File: src/rtl/parity_serial_tx.sv
// parity_serial_tx: serializes start, 4 data bits LSB-first, even/odd parity and stop at CLKS_PER_BIT clocks per bit
module parity_serial_tx #(
  parameter int CLKS_PER_BIT = 4
) (
  input  logic       clk,
  input  logic       rst,
  input  logic [3:0] data_in,
  input  logic       parity_type,
  input  logic       in_valid,
  output logic       in_ready,
  output logic       tx_out,
  output logic       busy,
  output logic       parity_bit,
  output logic       frame_done
);
  localparam int CW = $clog2(CLKS_PER_BIT + 1);
  localparam logic [CW-1:0] LAST = CW'(CLKS_PER_BIT - 1);
  localparam logic [CW-1:0] PRE = CW'(CLKS_PER_BIT - 2);
  typedef enum logic [2:0] {IDLE, START, DATA, PARITY, STOP} state_t;
  state_t state;
  logic [CW-1:0] cnt;
  logic [3:0] shift;
  logic [1:0] idx;
  logic bit_end;
  assign bit_end = cnt == LAST;
  assign in_ready = state == IDLE && !rst;
  always_ff @(posedge clk) begin
    if (rst) begin
      state <= IDLE;
      tx_out <= 1'b1;
      busy <= 1'b0;
      parity_bit <= 1'b0;
      frame_done <= 1'b0;
      shift <= '0;
      cnt <= '0;
      idx <= '0;
    end else begin
      frame_done <= 1'b0;
      cnt <= (state == IDLE || bit_end) ? '0 : cnt + 1'b1;
      case (state)
        IDLE: if (in_valid && in_ready) begin
          state <= START;
          tx_out <= 1'b0;
          busy <= 1'b1;
          shift <= data_in;
          parity_bit <= ^data_in ^ parity_type;
        end
        START: if (bit_end) begin
          state <= DATA;
          tx_out <= shift[0];
          idx <= '0;
        end
        DATA: if (bit_end) begin
          if (idx == 2'd3) begin
            state <= PARITY;
            tx_out <= parity_bit;
          end else begin
            shift <= shift >> 1;
            tx_out <= shift[1];
            idx <= idx + 1'b1;
          end
        end
        PARITY: if (bit_end) begin
          state <= STOP;
          tx_out <= 1'b1;
          frame_done <= CLKS_PER_BIT == 1;
        end
        STOP: if (bit_end) begin
          state <= IDLE;
          busy <= 1'b0;
        end else begin
          frame_done <= cnt == PRE;
        end
        default: state <= IDLE;
      endcase
    end
  end
endmodule

File: config.mk
export PLATFORM = ihp-sg13g2
export DESIGN_NAME = parity_serial_tx
export DESIGN_NICKNAME = d
export VERILOG_FILES = /design/src/rtl/parity_serial_tx.sv
export SDC_FILE = /design/constraint.sdc
export NUM_CORES = 1
export LEC_CHECK = 0
export ABC_CLOCK_PERIOD_IN_PS = 2300
export BUFFER_PORTS_ARGS = -buffer_cell sg13g2_buf_2
export CORE_AREA = 18 18 81 84
export DETAILED_ROUTE_END_ITERATION = 8
export DIE_AREA = 0 0 99 102
export GPL_ROUTABILITY_DRIVEN = 0
export PLACE_DENSITY = 0.64
export SYNTH_ARGS = -nofsm -noshare
export SYNTH_HDL_FRONTEND = slang
export SYNTH_SLANG_ARGS = --single-unit
File: constraint.sdc
create_clock -name clk -period 2.3 [get_ports clk]
set_input_delay 0.46 -clock clk [delete_from_list [all_inputs] [get_ports clk]]
set_output_delay 0.46 -clock clk [all_outputs]
set_load 0.005 [all_outputs]
File: ihp-sg13g2_excerpts/config.mk
# From ihp-sg13g2/config.mk (excerpt)
# The design's config.mk overrides what is set with ?=.
export DONT_USE_CELLS += \
sg13g2_lgcp_1 \
sg13g2_sighold \
sg13g2_slgcp_1 \
sg13g2_dfrbp_2
export CORE_MARGIN ?= 17.5
export PLACE_DENSITY ?= 0.65
export MIN_ROUTING_LAYER    ?= Metal2
export MAX_ROUTING_LAYER    ?= Metal5
File: ihp-sg13g2_excerpts/tech.lef
# From ihp-sg13g2/lef/sg13g2_tech.lef (excerpt)
LAYER Metal2
  TYPE ROUTING ;
  DIRECTION VERTICAL ;
  PITCH 0.48 ;
  WIDTH 0.20 ;
END Metal2
LAYER Metal3
  TYPE ROUTING ;
  DIRECTION HORIZONTAL ;
  PITCH 0.42 ;
  WIDTH 0.20 ;
END Metal3
LAYER Metal4
  TYPE ROUTING ;
  DIRECTION VERTICAL ;
  PITCH 0.48 ;
  WIDTH 0.20 ;
END Metal4
LAYER Metal5
  TYPE ROUTING ;
  DIRECTION HORIZONTAL ;
  PITCH 0.42 ;
  WIDTH 0.20 ;
END Metal5
# From ihp-sg13g2/lef/sg13g2_stdcell.lef (excerpt)
SITE CoreSite
  CLASS CORE ;
  SIZE 0.48 BY 3.78 ;
END CoreSite
File: ihp-sg13g2_excerpts/setRC.tcl
# From ihp-sg13g2/setRC.tcl (excerpt)
# kohm/um and pF/um, for estimates until the routed wires are extracted.
set_layer_rc -layer Metal2 -resistance 2.53519E-03 -capacitance 1.69121E-04
set_layer_rc -layer Metal3 -resistance 1.54329E-03 -capacitance 1.82832E-04
set_layer_rc -layer Metal4 -resistance 6.31424E-04 -capacitance 1.66454E-04
set_layer_rc -layer Metal5 -resistance 6.84051E-04 -capacitance 8.57431E-05
set_wire_rc -signal -resistance 2.07259E-03 -capacitance 1.73072E-04
set_wire_rc -clock -resistance 2.48603E-03 -capacitance 1.44812E-04
File: ihp-sg13g2_excerpts/cells.lib
/* Excerpt of the cell library that the flow read, with its values unchanged. It holds, for a
   selection of cell families, the type with the most instances after synthesis of run 1. It also
   covers part of the worst setup path after synthesis of run 1. Delay tables are given for some
   arcs of that path. Other cells, attributes and tables are omitted. */
/* ihp-sg13g2/lib/sg13g2_stdcell_typ_1p20V_25C.lib */
library (sg13g2_stdcell_typ_1p20V_25C) {
  delay_model : table_lookup;
  capacitive_load_unit (1,pf);
  leakage_power_unit : "1pW";
  time_unit : "1ns";
  voltage_unit : "1V";
  input_threshold_pct_fall : 50;
  input_threshold_pct_rise : 50;
  nom_temperature : 25;
  nom_voltage : 1.2;
  output_threshold_pct_fall : 50;
  output_threshold_pct_rise : 50;
  slew_lower_threshold_pct_fall : 20;
  slew_lower_threshold_pct_rise : 20;
  slew_upper_threshold_pct_fall : 80;
  slew_upper_threshold_pct_rise : 80;
  operating_conditions (sg13g2_stdcell_typ_1p20V_25C) {
    process : 1;
    temperature : 25;
    voltage : 1.2;
  }
  lu_table_template (TIMING_DELAY_7x7ds1) {
    variable_1 : input_net_transition;
    variable_2 : total_output_net_capacitance;
  }
  cell (sg13g2_a21oi_1) {
    area : 9.072;
    cell_leakage_power : 114.477;
    pin (Y) {
      direction : "output";
      function : "!((A1*A2)+B1)";
      max_capacitance : 0.3;
    }
    pin (A1) {
      direction : "input";
      capacitance : 0.00301392;
    }
    pin (A2) {
      direction : "input";
      capacitance : 0.00304949;
    }
    pin (B1) {
      direction : "input";
      capacitance : 0.00287829;
    }
  }
  cell (sg13g2_and2_1) {
    area : 9.072;
    pin (X) {
      direction : "output";
      function : "(A*B)";
      max_capacitance : 0.3;
      timing () {
        related_pin : "B";
        timing_sense : positive_unate;
        timing_type : combinational;
        cell_rise (TIMING_DELAY_7x7ds1) {
          index_1 ("0.0186, 0.0966, 0.174, 0.3294, 0.6408, 1.263, 2.5074");
          index_2 ("0.001, 0.0234, 0.039, 0.0648, 0.108, 0.18, 0.3");
          values ( \
            "0.0708644, 0.139707, 0.183297, 0.254913, 0.374553, 0.573992, 0.906072", \
            "0.101782, 0.171414, 0.21506, 0.286705, 0.406499, 0.60576, 0.938076", \
            "0.12286, 0.19369, 0.237393, 0.309169, 0.428788, 0.628273, 0.960245", \
            "0.153264, 0.226618, 0.270243, 0.341977, 0.461873, 0.661303, 0.993491", \
            "0.194895, 0.275986, 0.319144, 0.390797, 0.510158, 0.709518, 1.04161", \
            "0.249501, 0.343695, 0.388548, 0.460117, 0.57928, 0.778562, 1.11102", \
            "0.321032, 0.436225, 0.485923, 0.559083, 0.679413, 0.879465, 1.2122" \
          );
        }
      }
    }
    pin (A) {
      direction : "input";
      capacitance : 0.00254256;
    }
    pin (B) {
      direction : "input";
      capacitance : 0.00253612;
    }
  }
  cell (sg13g2_buf_4) {
    area : 14.5152;
    pin (X) {
      direction : "output";
      function : "A";
      max_capacitance : 1.2;
      timing () {
        related_pin : "A";
        timing_sense : positive_unate;
        timing_type : combinational;
        cell_fall (TIMING_DELAY_7x7ds1) {
          index_1 ("0.0186, 0.0966, 0.174, 0.3294, 0.6408, 1.263, 2.5074");
          index_2 ("0.001, 0.0936, 0.156, 0.2592, 0.432, 0.72, 1.2");
          values ( \
            "0.0624446, 0.126646, 0.162059, 0.219971, 0.3164, 0.47678, 0.744084", \
            "0.0998451, 0.165055, 0.200625, 0.258456, 0.354944, 0.515315, 0.782426", \
            "0.124525, 0.191821, 0.227359, 0.285247, 0.381483, 0.541902, 0.809068", \
            "0.159644, 0.231784, 0.267445, 0.325087, 0.421314, 0.581694, 0.848629", \
            "0.206049, 0.287523, 0.324136, 0.381138, 0.476863, 0.636349, 0.903047", \
            "0.260422, 0.356317, 0.393672, 0.451581, 0.546171, 0.704788, 0.970741", \
            "0.316414, 0.433542, 0.476436, 0.536923, 0.632485, 0.792146, 1.05667" \
          );
        }
      }
    }
    pin (A) {
      direction : "input";
      capacitance : 0.00370215;
    }
  }
  cell (sg13g2_dfrbpq_1) {
    area : 48.9888;
    cell_leakage_power : 510.516;
    pin (Q) {
      direction : "output";
      function : "IQ";
      max_capacitance : 0.3;
    }
    pin (CLK) {
      direction : "input";
      capacitance : 0.00276968;
    }
    pin (D) {
      direction : "input";
      capacitance : 0.00141962;
    }
    pin (RESET_B) {
      direction : "input";
      capacitance : 0.00508666;
    }
    ff (IQ,IQN) {
      clear : "RESET_B'";
      clocked_on : "CLK";
      next_state : "D";
    }
  }
  cell (sg13g2_inv_1) {
    area : 5.4432;
    cell_leakage_power : 63.0032;
    pin (Y) {
      direction : "output";
      function : "!(A)";
      max_capacitance : 0.3;
    }
    pin (A) {
      direction : "input";
      capacitance : 0.00286745;
    }
  }
  cell (sg13g2_nand2_1) {
    area : 7.2576;
    cell_leakage_power : 81.2456;
    pin (Y) {
      direction : "output";
      function : "!(A*B)";
      max_capacitance : 0.3;
    }
    pin (A) {
      direction : "input";
      capacitance : 0.00288593;
    }
    pin (B) {
      direction : "input";
      capacitance : 0.00297812;
    }
  }
  cell (sg13g2_nor2_1) {
    area : 7.2576;
    pin (Y) {
      direction : "output";
      function : "!(A+B)";
      max_capacitance : 0.3;
      timing () {
        related_pin : "B";
        timing_sense : negative_unate;
        timing_type : combinational;
        cell_rise (TIMING_DELAY_7x7ds1) {
          index_1 ("0.0186, 0.0966, 0.174, 0.3294, 0.6408, 1.263, 2.5074");
          index_2 ("0.001, 0.0234, 0.039, 0.0648, 0.108, 0.18, 0.3");
          values ( \
            "0.0354437, 0.167884, 0.257977, 0.406183, 0.654438, 1.06774, 1.75696", \
            "0.0583183, 0.203188, 0.293381, 0.442158, 0.690831, 1.10461, 1.79402", \
            "0.0706742, 0.236449, 0.327929, 0.476635, 0.725244, 1.14, 1.82824", \
            "0.0875366, 0.294866, 0.395804, 0.54924, 0.798443, 1.21217, 1.90141", \
            "0.110238, 0.382659, 0.507416, 0.682432, 0.944948, 1.36212, 2.05097", \
            "0.139966, 0.503209, 0.664244, 0.885028, 1.19355, 1.64636, 2.34522", \
            "0.178398, 0.659607, 0.878351, 1.16965, 1.5666, 2.11326, 2.89652" \
          );
        }
      }
    }
    pin (A) {
      direction : "input";
      capacitance : 0.00304068;
    }
    pin (B) {
      direction : "input";
      capacitance : 0.00291906;
    }
  }
  cell (sg13g2_nor3_1) {
    area : 9.072;
    cell_leakage_power : 95.0841;
    pin (Y) {
      direction : "output";
      function : "!(A+B+C)";
      max_capacitance : 0.3;
    }
    pin (A) {
      direction : "input";
      capacitance : 0.00301098;
    }
    pin (B) {
      direction : "input";
      capacitance : 0.00302226;
    }
    pin (C) {
      direction : "input";
      capacitance : 0.00289876;
    }
  }
}
* Use of the excerpt's cells after synthesis of run 1
** Instances and area
- dfrbpq_1 :: number 16, area 783.8 µm²
- a21oi_1 :: number 11, area 99.8 µm²
- nor3_1 :: number 8, area 72.6 µm²
- nor2_1 :: number 8, area 58.1 µm²
- nand2_1 :: number 7, area 50.8 µm²
- inv_1 :: number 7, area 38.1 µm²
- and2_1 :: number 5, area 45.4 µm²
- buf_4 :: number 4, area 58.1 µm²
- other types (19) :: number 47, area 578.8 µm²
- all cells :: number 113, area 1785.4 µm²

* Slew, load and delay along the worst setup path after synthesis of run 1
OpenSTA, ideal clock, no wires.
** Launch
- Kind :: in2out
- Arrival at the input port :: 0.4600 ns
** Arcs
- buf_4 :: pins A -> X, transitions fall -> fall, slew at the input 0.0000 ns, fanout 8, load 0.0232 pF, cell delay 0.0689 ns, arrival at the output 0.5289 ns
- nor2_1 :: pins B -> Y, transitions fall -> rise, slew at the input 0.0320 ns, fanout 4, load 0.0108 pF, cell delay 0.0983 ns, arrival at the output 0.6272 ns
- and2_1 :: pins B -> X, transitions rise -> rise, slew at the input 0.1107 ns, fanout 1, load 0.0050 pF, cell delay 0.1181 ns, arrival at the output 0.7453 ns
** At the end point
- Arrival time :: 0.7453 ns
- Required time :: 1.8400 ns
- Slack :: 1.0947 ns

==> flow_metrics.py, run 1 <==
metrics = {
    "status": {
        "outcome": "complete, no violations",
    },
    "synth": {
        "synth_common_cells": "dfrbpq_1, a21oi_1, nor2_1, nor3_1",
        "synth_area_per_cell_um2": 15.8,
        "synth_ff_type": "dfrbpq_1",
        "yosysMostFrequentCell": "dfrbpq_1",
        "synth_top_area_share_pct": 43.9,
        "syn_area_um2": 1790,
        "ys_ff_latch": 16,
        "yosys.area.top_type": "dfrbpq_1",
        "syn_inst": 113,
        "synth.top_cells.by_area": "dfrbpq_1, a21oi_1, a221oi_1, nor3_1, buf_4",
        "yosys_warnings": 1,
        "yosys.cell_types.count": 27,
        "yosysSeqAreaShare_pct": 43.9,
    },
    "setup_path": {
        "critPathSlowestCell": "nor2_1",
        "critPathArrivalTime_ns": 0.88,
        "required_ns": 1.84,
        "path_class": "in -> out",
        "cpPeakStageDelay_ns": 0.14,
        "path_max_fanout": 6,
        "cpMostUsedCell": "buf_2",
        "start_kind": "primary input",
        "endpoint_kind": "output port",
        "crit_chain": "buf_2, nor2_1, and2_1, buf_2",
    },
    "detailed_routing": {
        "dr.pass1.iters": 4,
        "num_vias": 851,
        "drt_wl_total_um": 3020,
        "viasPerCell": 5.87,
        "wl_per_cell_um": 20.9,
        "antenna_left": 0,
        "drtIter0Drc": 47,
        "drc": 0,
    },
    "layout": {
        "multiInputGateArea_um2": 842,
        "drive_gt1_share_pct": 13.1,
        "syn_to_final_growth_pct": 11.2,
        "final_cells": 145,
        "num-nets-final": 155,
        "ff_latch_area_um2": 784,
        "fin_util_pct": 49.5,
        "fin_area_um2": 1980,
        "fill_cells": 255,
        "n_antenna_cell": 0,
    },
    "pwr": {
        "power_density_nw_per_um2": 274,
        "p_seq_share_pct": 72.0,
        "p_int_mw": 0.451,
        "power_frac_comb_pct": 8.6,
        "p_clk_share_pct": 19.4,
        "power.switching_mw": 0.0933,
        "power.total_mw": 0.545,
        "p_leak_nw": 130,
        "switching_share_pct": 17.1,
        "worst_ir_drop_vdd_mv": 1.41,
    },
    "floorplanning": {
        "core_area_um2": 4010,
        "die_w_um": 99,
        "placementRows": 17,
        "tap_cells": 0,
        "die_height_um": 102,
        "io_pins": 13,
        "initial_core_util_pct": 44.5,
        "die_area_um2": 10100,
    },
    "place": {
        "dp_cells": 140,
        "place_hpwl_um": 2350,
        "port_buffers": 12,
        "postPlaceCellArea_um2": 1940,
    },
    "clock_tree": {
        "cts_buffers": 5,
        "post-cts-setup-buffer-count": 0,
        "clk_latency_ns": 0.19,
        "clk_pin_slew_worst_paths_ns": 0.05,
        "cts_resized": 0,
        "htree_levels": 2,
        "ctsHoldBuffers": 0,
        "cts_tree": "done",
        "clock_path_buffers": 2,
        "root_buffer": "buf_2",
        "clock-sinks": 16,
    },
    "timing": {
        "finalCritPeriodShare_pct": 58.3,
        "fmax_mhz": 745,
        "max_slew_margin_pct": 92.2,
        "rsz0062_at_grt": "no",
        "drv_fanout": 0,
        "hold_viol_final": 0,
        "drv_slew": 0,
        "fin_crit_ns": 1.34,
        "setup_tns_ns": 0,
        "worst_slew_pin_slew_ns": 0.196,
        "worst_clock_skew_ns": 0.0109,
        "finalSetupViolCount": 0,
    },
    "grt": {
        "grt_pass1_vias": 833,
        "grt_pass1_wl_um": 4920,
        "globalRouteOverflowTotal": 0,
        "grt_use_total_pct": 4.60,
        "antenna_found_initial": 0,
        "grt_max_degree": 9,
    },
    "job": {
        "cap_violations": 0,
    },
    "min_path": {
        "min_path_type": "reg -> reg",
    },
}
[worst paths after layout]
check / start / to / slack (ns) / cells after the start
max: rst / in_ready / 0.96 / 4
min: cnt[2] / frame_done / 0.28 / 1
max reg2reg: state[0] / shift[1] / 1.25 / 4
min reg2reg: cnt[2] / frame_done / 0.28 / 1
[metal layers]
metal | share of wire, % | global-route usage, % | vias to the layer above | wire (um)
Metal1 | - | - | 459 | -
Metal2 | 56 | 11.6 | 370 | 1680
Metal3 | 41 | 7.21 | 22 | 1240
Metal4 | 3.4 | 0 | 0 | 104
Metal5 | 0 | 0 | - | 0
[cells in the final DEF, fill, tap and decap left out, drive strengths merged]
cell type  count
a21oi         11
a221oi         6
and2           5
and3           3
buf           24
dfrbpq        16
inv            7
mux2           2
nand2          7
nand2b         4
nand3          5
nand3b         1
nand4          1
nor2           8
nor2b          3
nor3           8
nor4           5
o21ai          3
or2            3
or3            1
or4            2
tiehi         16
xnor2          2
xor2           2
[power by group through the flow]
stage	registers, mW	clock network, mW	logic (mW)
final	0.392	0.106	0.0467
after floorplan	0.396	0	0.0330
after global placement	0.397	0	0.0460
after detailed placement	0.397	0	0.0464
after global routing	0.392	0.124	0.0526
after CTS	0.392	0.110	0.0464
[flip-flops by register name, summed over array words and instances (netlist names)]
signal      count
busy            1
shift           4
state           3
idx             2
cnt             3
tx_out          1
parity_bit      1
frame_done      1
[area by class of cell]
type	count	share of cell area, %
multi-input combinational	82	42.4
sequential	16	39.5
timing repair buffer	19	8.04
clock buffer	5	2.29
inverter	7	1.92
tie	16	5.85
[cells by family after synthesis]
| group | share of synthesized area, % |
|---|---|
| other | 0.407 |
| buffers and inverters | 8.54 |
| muxes | 2.03 |
| AOI/OAI and AO/OA | 12.0 |
| and+or+nand+nor | 29.9 |
| DFF | 43.9 |
| xor gates and xnor gates | 3.25 |
[through the flow]
stage | setup WS [ns] | hold slack, ns
finish | 0.958 | 0.282
global route | 0.914 | 0.315
CTS | 0.959 | 0.288
detailed placement | 0.967 | 0.268
global placement | 0.993 | 0.271
floorplan | 1.09 | 0.247
[worst max-delay path, delay by kind of cell]
kind	cells	cell delay [ns]
buf+inv	2	0.16
simple gates	2	0.27
Power figures use the tool's default switching activity.
==> run 2: changes to the inputs <==
ABC_AREA = 1   (was unset)
ABC_CLOCK_PERIOD_IN_PS = 1400   (was 2300)
PLACE_DENSITY = 0.6   (was 0.64)
clock period = 1.4 ns   (was 2.3 ns; I/O delays follow)
==> run 2 against run 1 <==
Effect of this change:
- largest power group unchanged
- power grew to 3.0 times the previous value
- highest routed layer unchanged
- synthesized cell count is 3.5% higher
- setup slack worse by 0.76 ns
- final cell count increased by 2.8%
- clock-buffer cell count stayed put
==> flow_metrics.py, run 2 <==
metrics = {
    "clock_tree": {
        "htree_levels": 2,
        "ctsHoldBuffers": 0,
        "clk_latency_ns": 0.18,
        "cts_tree": "done",
        "clock-sinks": 16,
        "root_buffer": "buf_2",
        "cts_buffers": 5,
        "post-cts-setup-buffer-count": 0,
        "clk_pin_slew_worst_paths_ns": 0.05,
        "clock_path_buffers": 2,
        "cts_resized": 0,
    },
    "min_path": {
        "hp-start": "rst",
        "hold_end": "shift[2]",
        "holdPathStages": 2,
        "min_path_type": "in -> reg",
    },
    "synth": {
        "yosys.cell_types.count": 20,
        "yosysSeqAreaShare_pct": 47.6,
        "synth_common_cells": "nor2_1, dfrbpq_1, nand2_1, inv_1",
        "synth-simple-area-share_pct": 32.2,
        "syn_inst": 117,
        "yosys_warnings": 1,
        "synthXorXnorAreaFrac_pct": 3.53,
        "yosysMostFrequentCell": "nor2_1",
        "synth_ff_type": "dfrbpq_1",
        "synth_top_area_share_pct": 47.6,
        "synth_comb_area_leader": "simple AND/OR/NAND/NOR gates",
        "ys_ff_latch": 16,
        "synthMuxAreaShare_pct": 0,
        "yosys.area.top_type": "dfrbpq_1",
        "synth_area_per_cell_um2": 14.1,
        "synth_compound_area_share_pct": 9.70,
        "syn_area_um2": 1650,
        "synth.top_cells.by_area": "dfrbpq_1, nor2_1, nand2_1, a21oi_1, nand3_1",
    },
    "layout": {
        "ff_latch_area_um2": 784,
        "fill_cells": 258,
        "mostFrequentLayoutCells": "nor2_1, buf_2, nand2_1, dfrbpq_1, tiehi",
        "largest-register": "shift",
        "n_antenna_cell": 0,
        "syn_to_final_growth_pct": 15.1,
        "fin_area_um2": 1890,
        "final_cells": 149,
        "largest_reg_flops": 4,
        "drive_gt1_share_pct": 16.1,
        "reg.largest.list": "shift x4, cnt x3, state x3",
        "multiInputGateArea_um2": 748,
        "num-nets-final": 159,
    },
    "timing": {
        "finalSetupViolCount": 0,
        "worst_clock_skew_ns": 0.00408,
        "max_slew_margin_pct": 92.2,
        "drv_fanout": 0,
        "finalCritPeriodShare_pct": 86.0,
        "setup_ws_ns": 0.196,
        "drv_slew": 0,
        "rsz0062_at_grt": "no",
        "fin_crit_ns": 1.20,
        "fmax_mhz": 830,
        "setup_tns_ns": 0,
        "hold_viol_final": 0,
        "worst_slew_pin_slew_ns": 0.196,
    },
    "place": {
        "pre_cts_ws_ns": 0.335,
        "dp_cells": 144,
        "place_hpwl_um": 2210,
        "port_buffers": 12,
        "postPlaceCellArea_um2": 1850,
    },
    "grt": {
        "grt_use_total_pct": 4.46,
        "grt_pass1_vias": 856,
        "antenna_found_initial": 0,
        "grt_max_degree": 9,
        "grt_pass1_wl_um": 4790,
        "globalRouteOverflowTotal": 0,
    },
    "setup_path": {
        "endpoint_kind": "output port",
        "reg2regPathDepth": 8,
        "start_kind": "flop",
        "rr_endpoint": "shift[1]",
        "critPathArrivalTime_ns": 0.92,
        "critPathLaunch": "state[2]",
        "r2r_start": "state[1]",
        "path_max_fanout": 5,
        "path_class": "reg -> out",
        "required_ns": 1.12,
        "ff2ff_setup_slack_ns": 0.31,
    },
    "detailed_routing": {
        "drt_wl_total_um": 2820,
        "viasPerCell": 5.50,
        "wl_per_cell_um": 18.9,
        "drc": 0,
        "num_vias": 819,
        "drtIter0Drc": 138,
        "dr.pass1.iters": 4,
        "antenna_left": 0,
    },
    "floorplanning": {
        "placementRows": 17,
        "core_area_um2": 4010,
        "initial_core_util_pct": 41.0,
        "tap_cells": 0,
        "io_pins": 13,
        "die_height_um": 102,
        "die_area_um2": 10100,
        "die_w_um": 99,
    },
    "pwr": {
        "power_density_nw_per_um2": 859,
        "worst_ir_drop_vdd_mv": 4.36,
        "p_leak_nw": 136,
    },
    "job": {
        "cap_violations": 0,
    },
    "status": {
        "outcome": "complete, no violations",
    },
}
[run 2: cell count changes in the layout (fill, tap and decap cells not counted), sizes merged, moves of 4 or more]
cell,change
nand3,+6
and2,-5
nor2,+12
nor3,-4
a221oi,-6
nand2,+11
inv,+7
nand2b,-4
buf,-5
[run 2: report_power, final]
part	internal (mW)	switching, mW
clock network	0.0704	0.0958
logic	0.232	0.379
registers	0.790	0.0614
[run 2: cell families after synthesis]
| group | count (synthesis) |
|---|---|
| DFF | 16 |
| AOI/OAI and AO/OA | 17 |
| other | 1 |
| and+or+nand+nor | 63 |
| xor gates and xnor gates | 4 |
| buffers and inverters | 16 |
[run 2: worst max-delay path by stage]
stage	end	slack, ns	cells past startpoint
finish	in_ready	0.20	4
floorplan	shift[0]	0.44	8
CTS	in_ready	0.18	4
detailed placement	state[0]	0.34	6
global placement	idx[1]	0.31	7
global route	in_ready	0.07	4
[run 2: stage by stage]
| stage | power, mW | hold slack, ns | util, % |
|---|---|---|---|
| 5_1_grt | 1.76 | 0.249 | 47.2 |
| 4_1_cts | 1.63 | 0.268 | 47.2 |
| 3_5_place_dp | 1.46 | 0.292 | 46.1 |
| 3_3_place_gp | 1.46 | 0.291 | 46.1 |
| 6_report | 1.63 | 0.276 | 47.2 |
| 2_1_floorplan | 1.31 | 0.275 | - |
[run 2: per-layer routing]
| layer | routed length [um] | GRT usage, % | vias up |
|---|---|---|---|
| Metal1 | - | - | 440 |
| Metal2 | 1500 | 11.1 | 355 |
| Metal3 | 1190 | 6.87 | 24 |
| Metal4 | 135 | 0.282 | 0 |
| Metal5 | 0 | 0 | - |
[run 2: layout make-up]
type / instances / share of cell area (%)
clock buffers: 5 / 2.39
inverters: 14 / 4.12
multi-input cells: 84 / 39.5
flip-flops and latches: 16 / 41.4
tie cells: 16 / 6.13
repair buffers: 14 / 6.51
[run 2: critical path, cell delays in order, from the launching register on]
cell and delay (ns):
dfrbpq_1 0.23, nor2_2 0.10, nand2_1 0.17, nor2_1 0.13, buf_2 0.11
==> run 3: changes to the inputs <==
CTS_BUF_LIST = sg13g2_buf_4 sg13g2_buf_8 sg13g2_buf_16   (was unset)
==> run 3 against run 2 <==
Effect of this change:
- power is 3.7% higher
- utilization rose by 0.68 points
- sequential share of layout area is 0.59 points lower
- wire length fell by 3.8%
- clock-buffer cell count unchanged
- setup slack better by 0.0087 ns
- highest routed layer unchanged
==> flow_metrics.py, run 3 (synthesis gave the netlist of run 2 again) <==
metrics = {
    "layout": {
        "drive_gt1_share_pct": 16.1,
        "mostFrequentLayoutCells": "nor2_1, nand2_1, dfrbpq_1, tiehi, inv_1",
        "fin_util_pct": 47.9,
        "syn_to_final_growth_pct": 16.8,
        "n_antenna_cell": 0,
        "multiInputGateArea_um2": 748,
        "num-nets-final": 159,
        "fill_cells": 249,
        "ff_latch_area_um2": 784,
        "reg.largest.list": "shift x4, cnt x3, state x3",
        "largest_reg_flops": 4,
        "largest-register": "shift",
        "layout_commonest_cell": "nor2_1",
    },
    "timing": {
        "rsz0062_at_grt": "no",
        "max_slew_margin_pct": 91.8,
        "worst_slew_pin_slew_ns": 0.205,
        "drv_fanout": 0,
        "finalSetupViolCount": 0,
        "setup_tns_ns": 0,
        "worst_clock_skew_ns": 0.00247,
        "finalCritPeriodShare_pct": 85.4,
        "drv_slew": 0,
        "setup_ws_ns": 0.204,
        "hold_viol_final": 0,
        "fin_crit_ns": 1.20,
        "fmax_mhz": 836,
    },
    "pwr": {
        "power_frac_comb_pct": 35.9,
        "p_leak_nw": 137,
        "switching_share_pct": 31.6,
        "p_clk_share_pct": 13.6,
        "power_density_nw_per_um2": 879,
        "worst_ir_drop_vdd_mv": 3.58,
        "p_int_mw": 1.15,
        "power.total_mw": 1.69,
        "p_seq_share_pct": 50.5,
        "power.switching_mw": 0.534,
    },
    "detailed_routing": {
        "antenna_left": 0,
        "drt_wl_total_um": 2710,
        "route.metal4.wl_um": 111,
        "drtIter0Drc": 74,
        "viasPerCell": 5.36,
        "drc": 0,
        "num_vias": 798,
        "wl_metal2_um": 1480,
        "dr.pass1.iters": 4,
        "wl_per_cell_um": 18.2,
        "wl_metal3_um": 1120,
    },
    "grt": {
        "globalRouteOverflowTotal": 0,
        "grt_max_degree": 9,
        "antenna_found_initial": 0,
        "grt_pass1_vias": 831,
        "grt_use_total_pct": 4.34,
        "grt_pass1_wl_um": 4670,
    },
    "clock_tree": {
        "cts_resized": 0,
        "cts_buffers": 5,
        "clk_latency_ns": 0.18,
        "clock_path_buffers": 2,
        "post-cts-setup-buffer-count": 0,
        "ctsHoldBuffers": 0,
        "cts_tree": "done",
        "clk_pin_slew_worst_paths_ns": 0.04,
        "htree_levels": 2,
        "clock-sinks": 16,
        "root_buffer": "buf_4",
    },
    "status": {
        "outcome": "complete, no violations",
    },
    "place": {
        "place_hpwl_um": 2210,
        "pre_cts_ws_ns": 0.335,
        "port_buffers": 12,
    },
    "floorplanning": {
        "die_height_um": 102,
        "placementRows": 17,
        "tap_cells": 0,
        "io_pins": 13,
        "core_area_um2": 4010,
        "initial_core_util_pct": 41.0,
        "die_w_um": 99,
        "die_area_um2": 10100,
    },
    "setup_path": {
        "path_class": "reg -> out",
        "critPathArrivalTime_ns": 0.92,
        "start_kind": "flop",
        "r2r_start": "state[1]",
        "critPathLaunch": "state[2]",
        "required_ns": 1.12,
        "ff2ff_setup_slack_ns": 0.33,
        "endpoint_kind": "output port",
        "path_max_fanout": 5,
    },
    "min_path": {
        "hp-start": "rst",
        "min_path_type": "in -> reg",
    },
    "job": {
        "cap_violations": 0,
    },
}
## run 3: changes by cell type in the layout (fill, tap and decap cells not counted)
cell	delta
buf_2	-5
buf_4	+5
## run 3: final timing paths
path | cells past startpoint | endpoint
worst min-delay path | 2 | shift[2]
worst max-delay path | 4 | in_ready
worst max register to register | 8 | shift[1]
worst min register to register | 2 | cnt[2]
## run 3: power by group through the flow
stage          Sequential, mW  Combinational (mW)  Clock [mW]
2_1_floorplan           0.842               0.469           0
3_3_place_gp            0.863               0.600           0
3_5_place_dp            0.860               0.599           0
4_1_cts                 0.854               0.600       0.240
5_1_grt                 0.863               0.692       0.267
6_report                0.852               0.606       0.230
## run 3: layer usage
layer	global-route usage, %	vias up	part of all wire (%)
Metal3	6.43	21	41
Metal4	0	0	4.1
Metal5	0	-	0
Metal1	-	442	-
Metal2	11.4	335	55
## run 3: critical path, stage by stage, from the launching register on
cell      delay [ns]
dfrbpq_1        0.22
nor2_2          0.10
nand2_1         0.17
nor2_1          0.13
buf_2           0.11
## run 3: stage by stage
step / std cells / area [um^2] / hold WS, ns
after detailed placement: 144 / 1850 / 0.292
after global placement: 144 / 1850 / 0.291
after global routing: 149 / 1920 / 0.271
after CTS: 149 / 1920 / 0.276
after floorplan: 132 / 1750 / 0.275
final: 149 / 1920 / 0.280
## run 3: layout make-up
| type | count | share of cell area (%) |
|---|---|---|
| Sequential cell | 16 | 40.8 |
| Inverter | 14 | 4.06 |
| Clock buffer | 5 | 3.78 |
| Multi-Input combinational cell | 84 | 38.9 |
| Timing Repair Buffer | 14 | 6.42 |
| Tie cell | 16 | 6.04 |
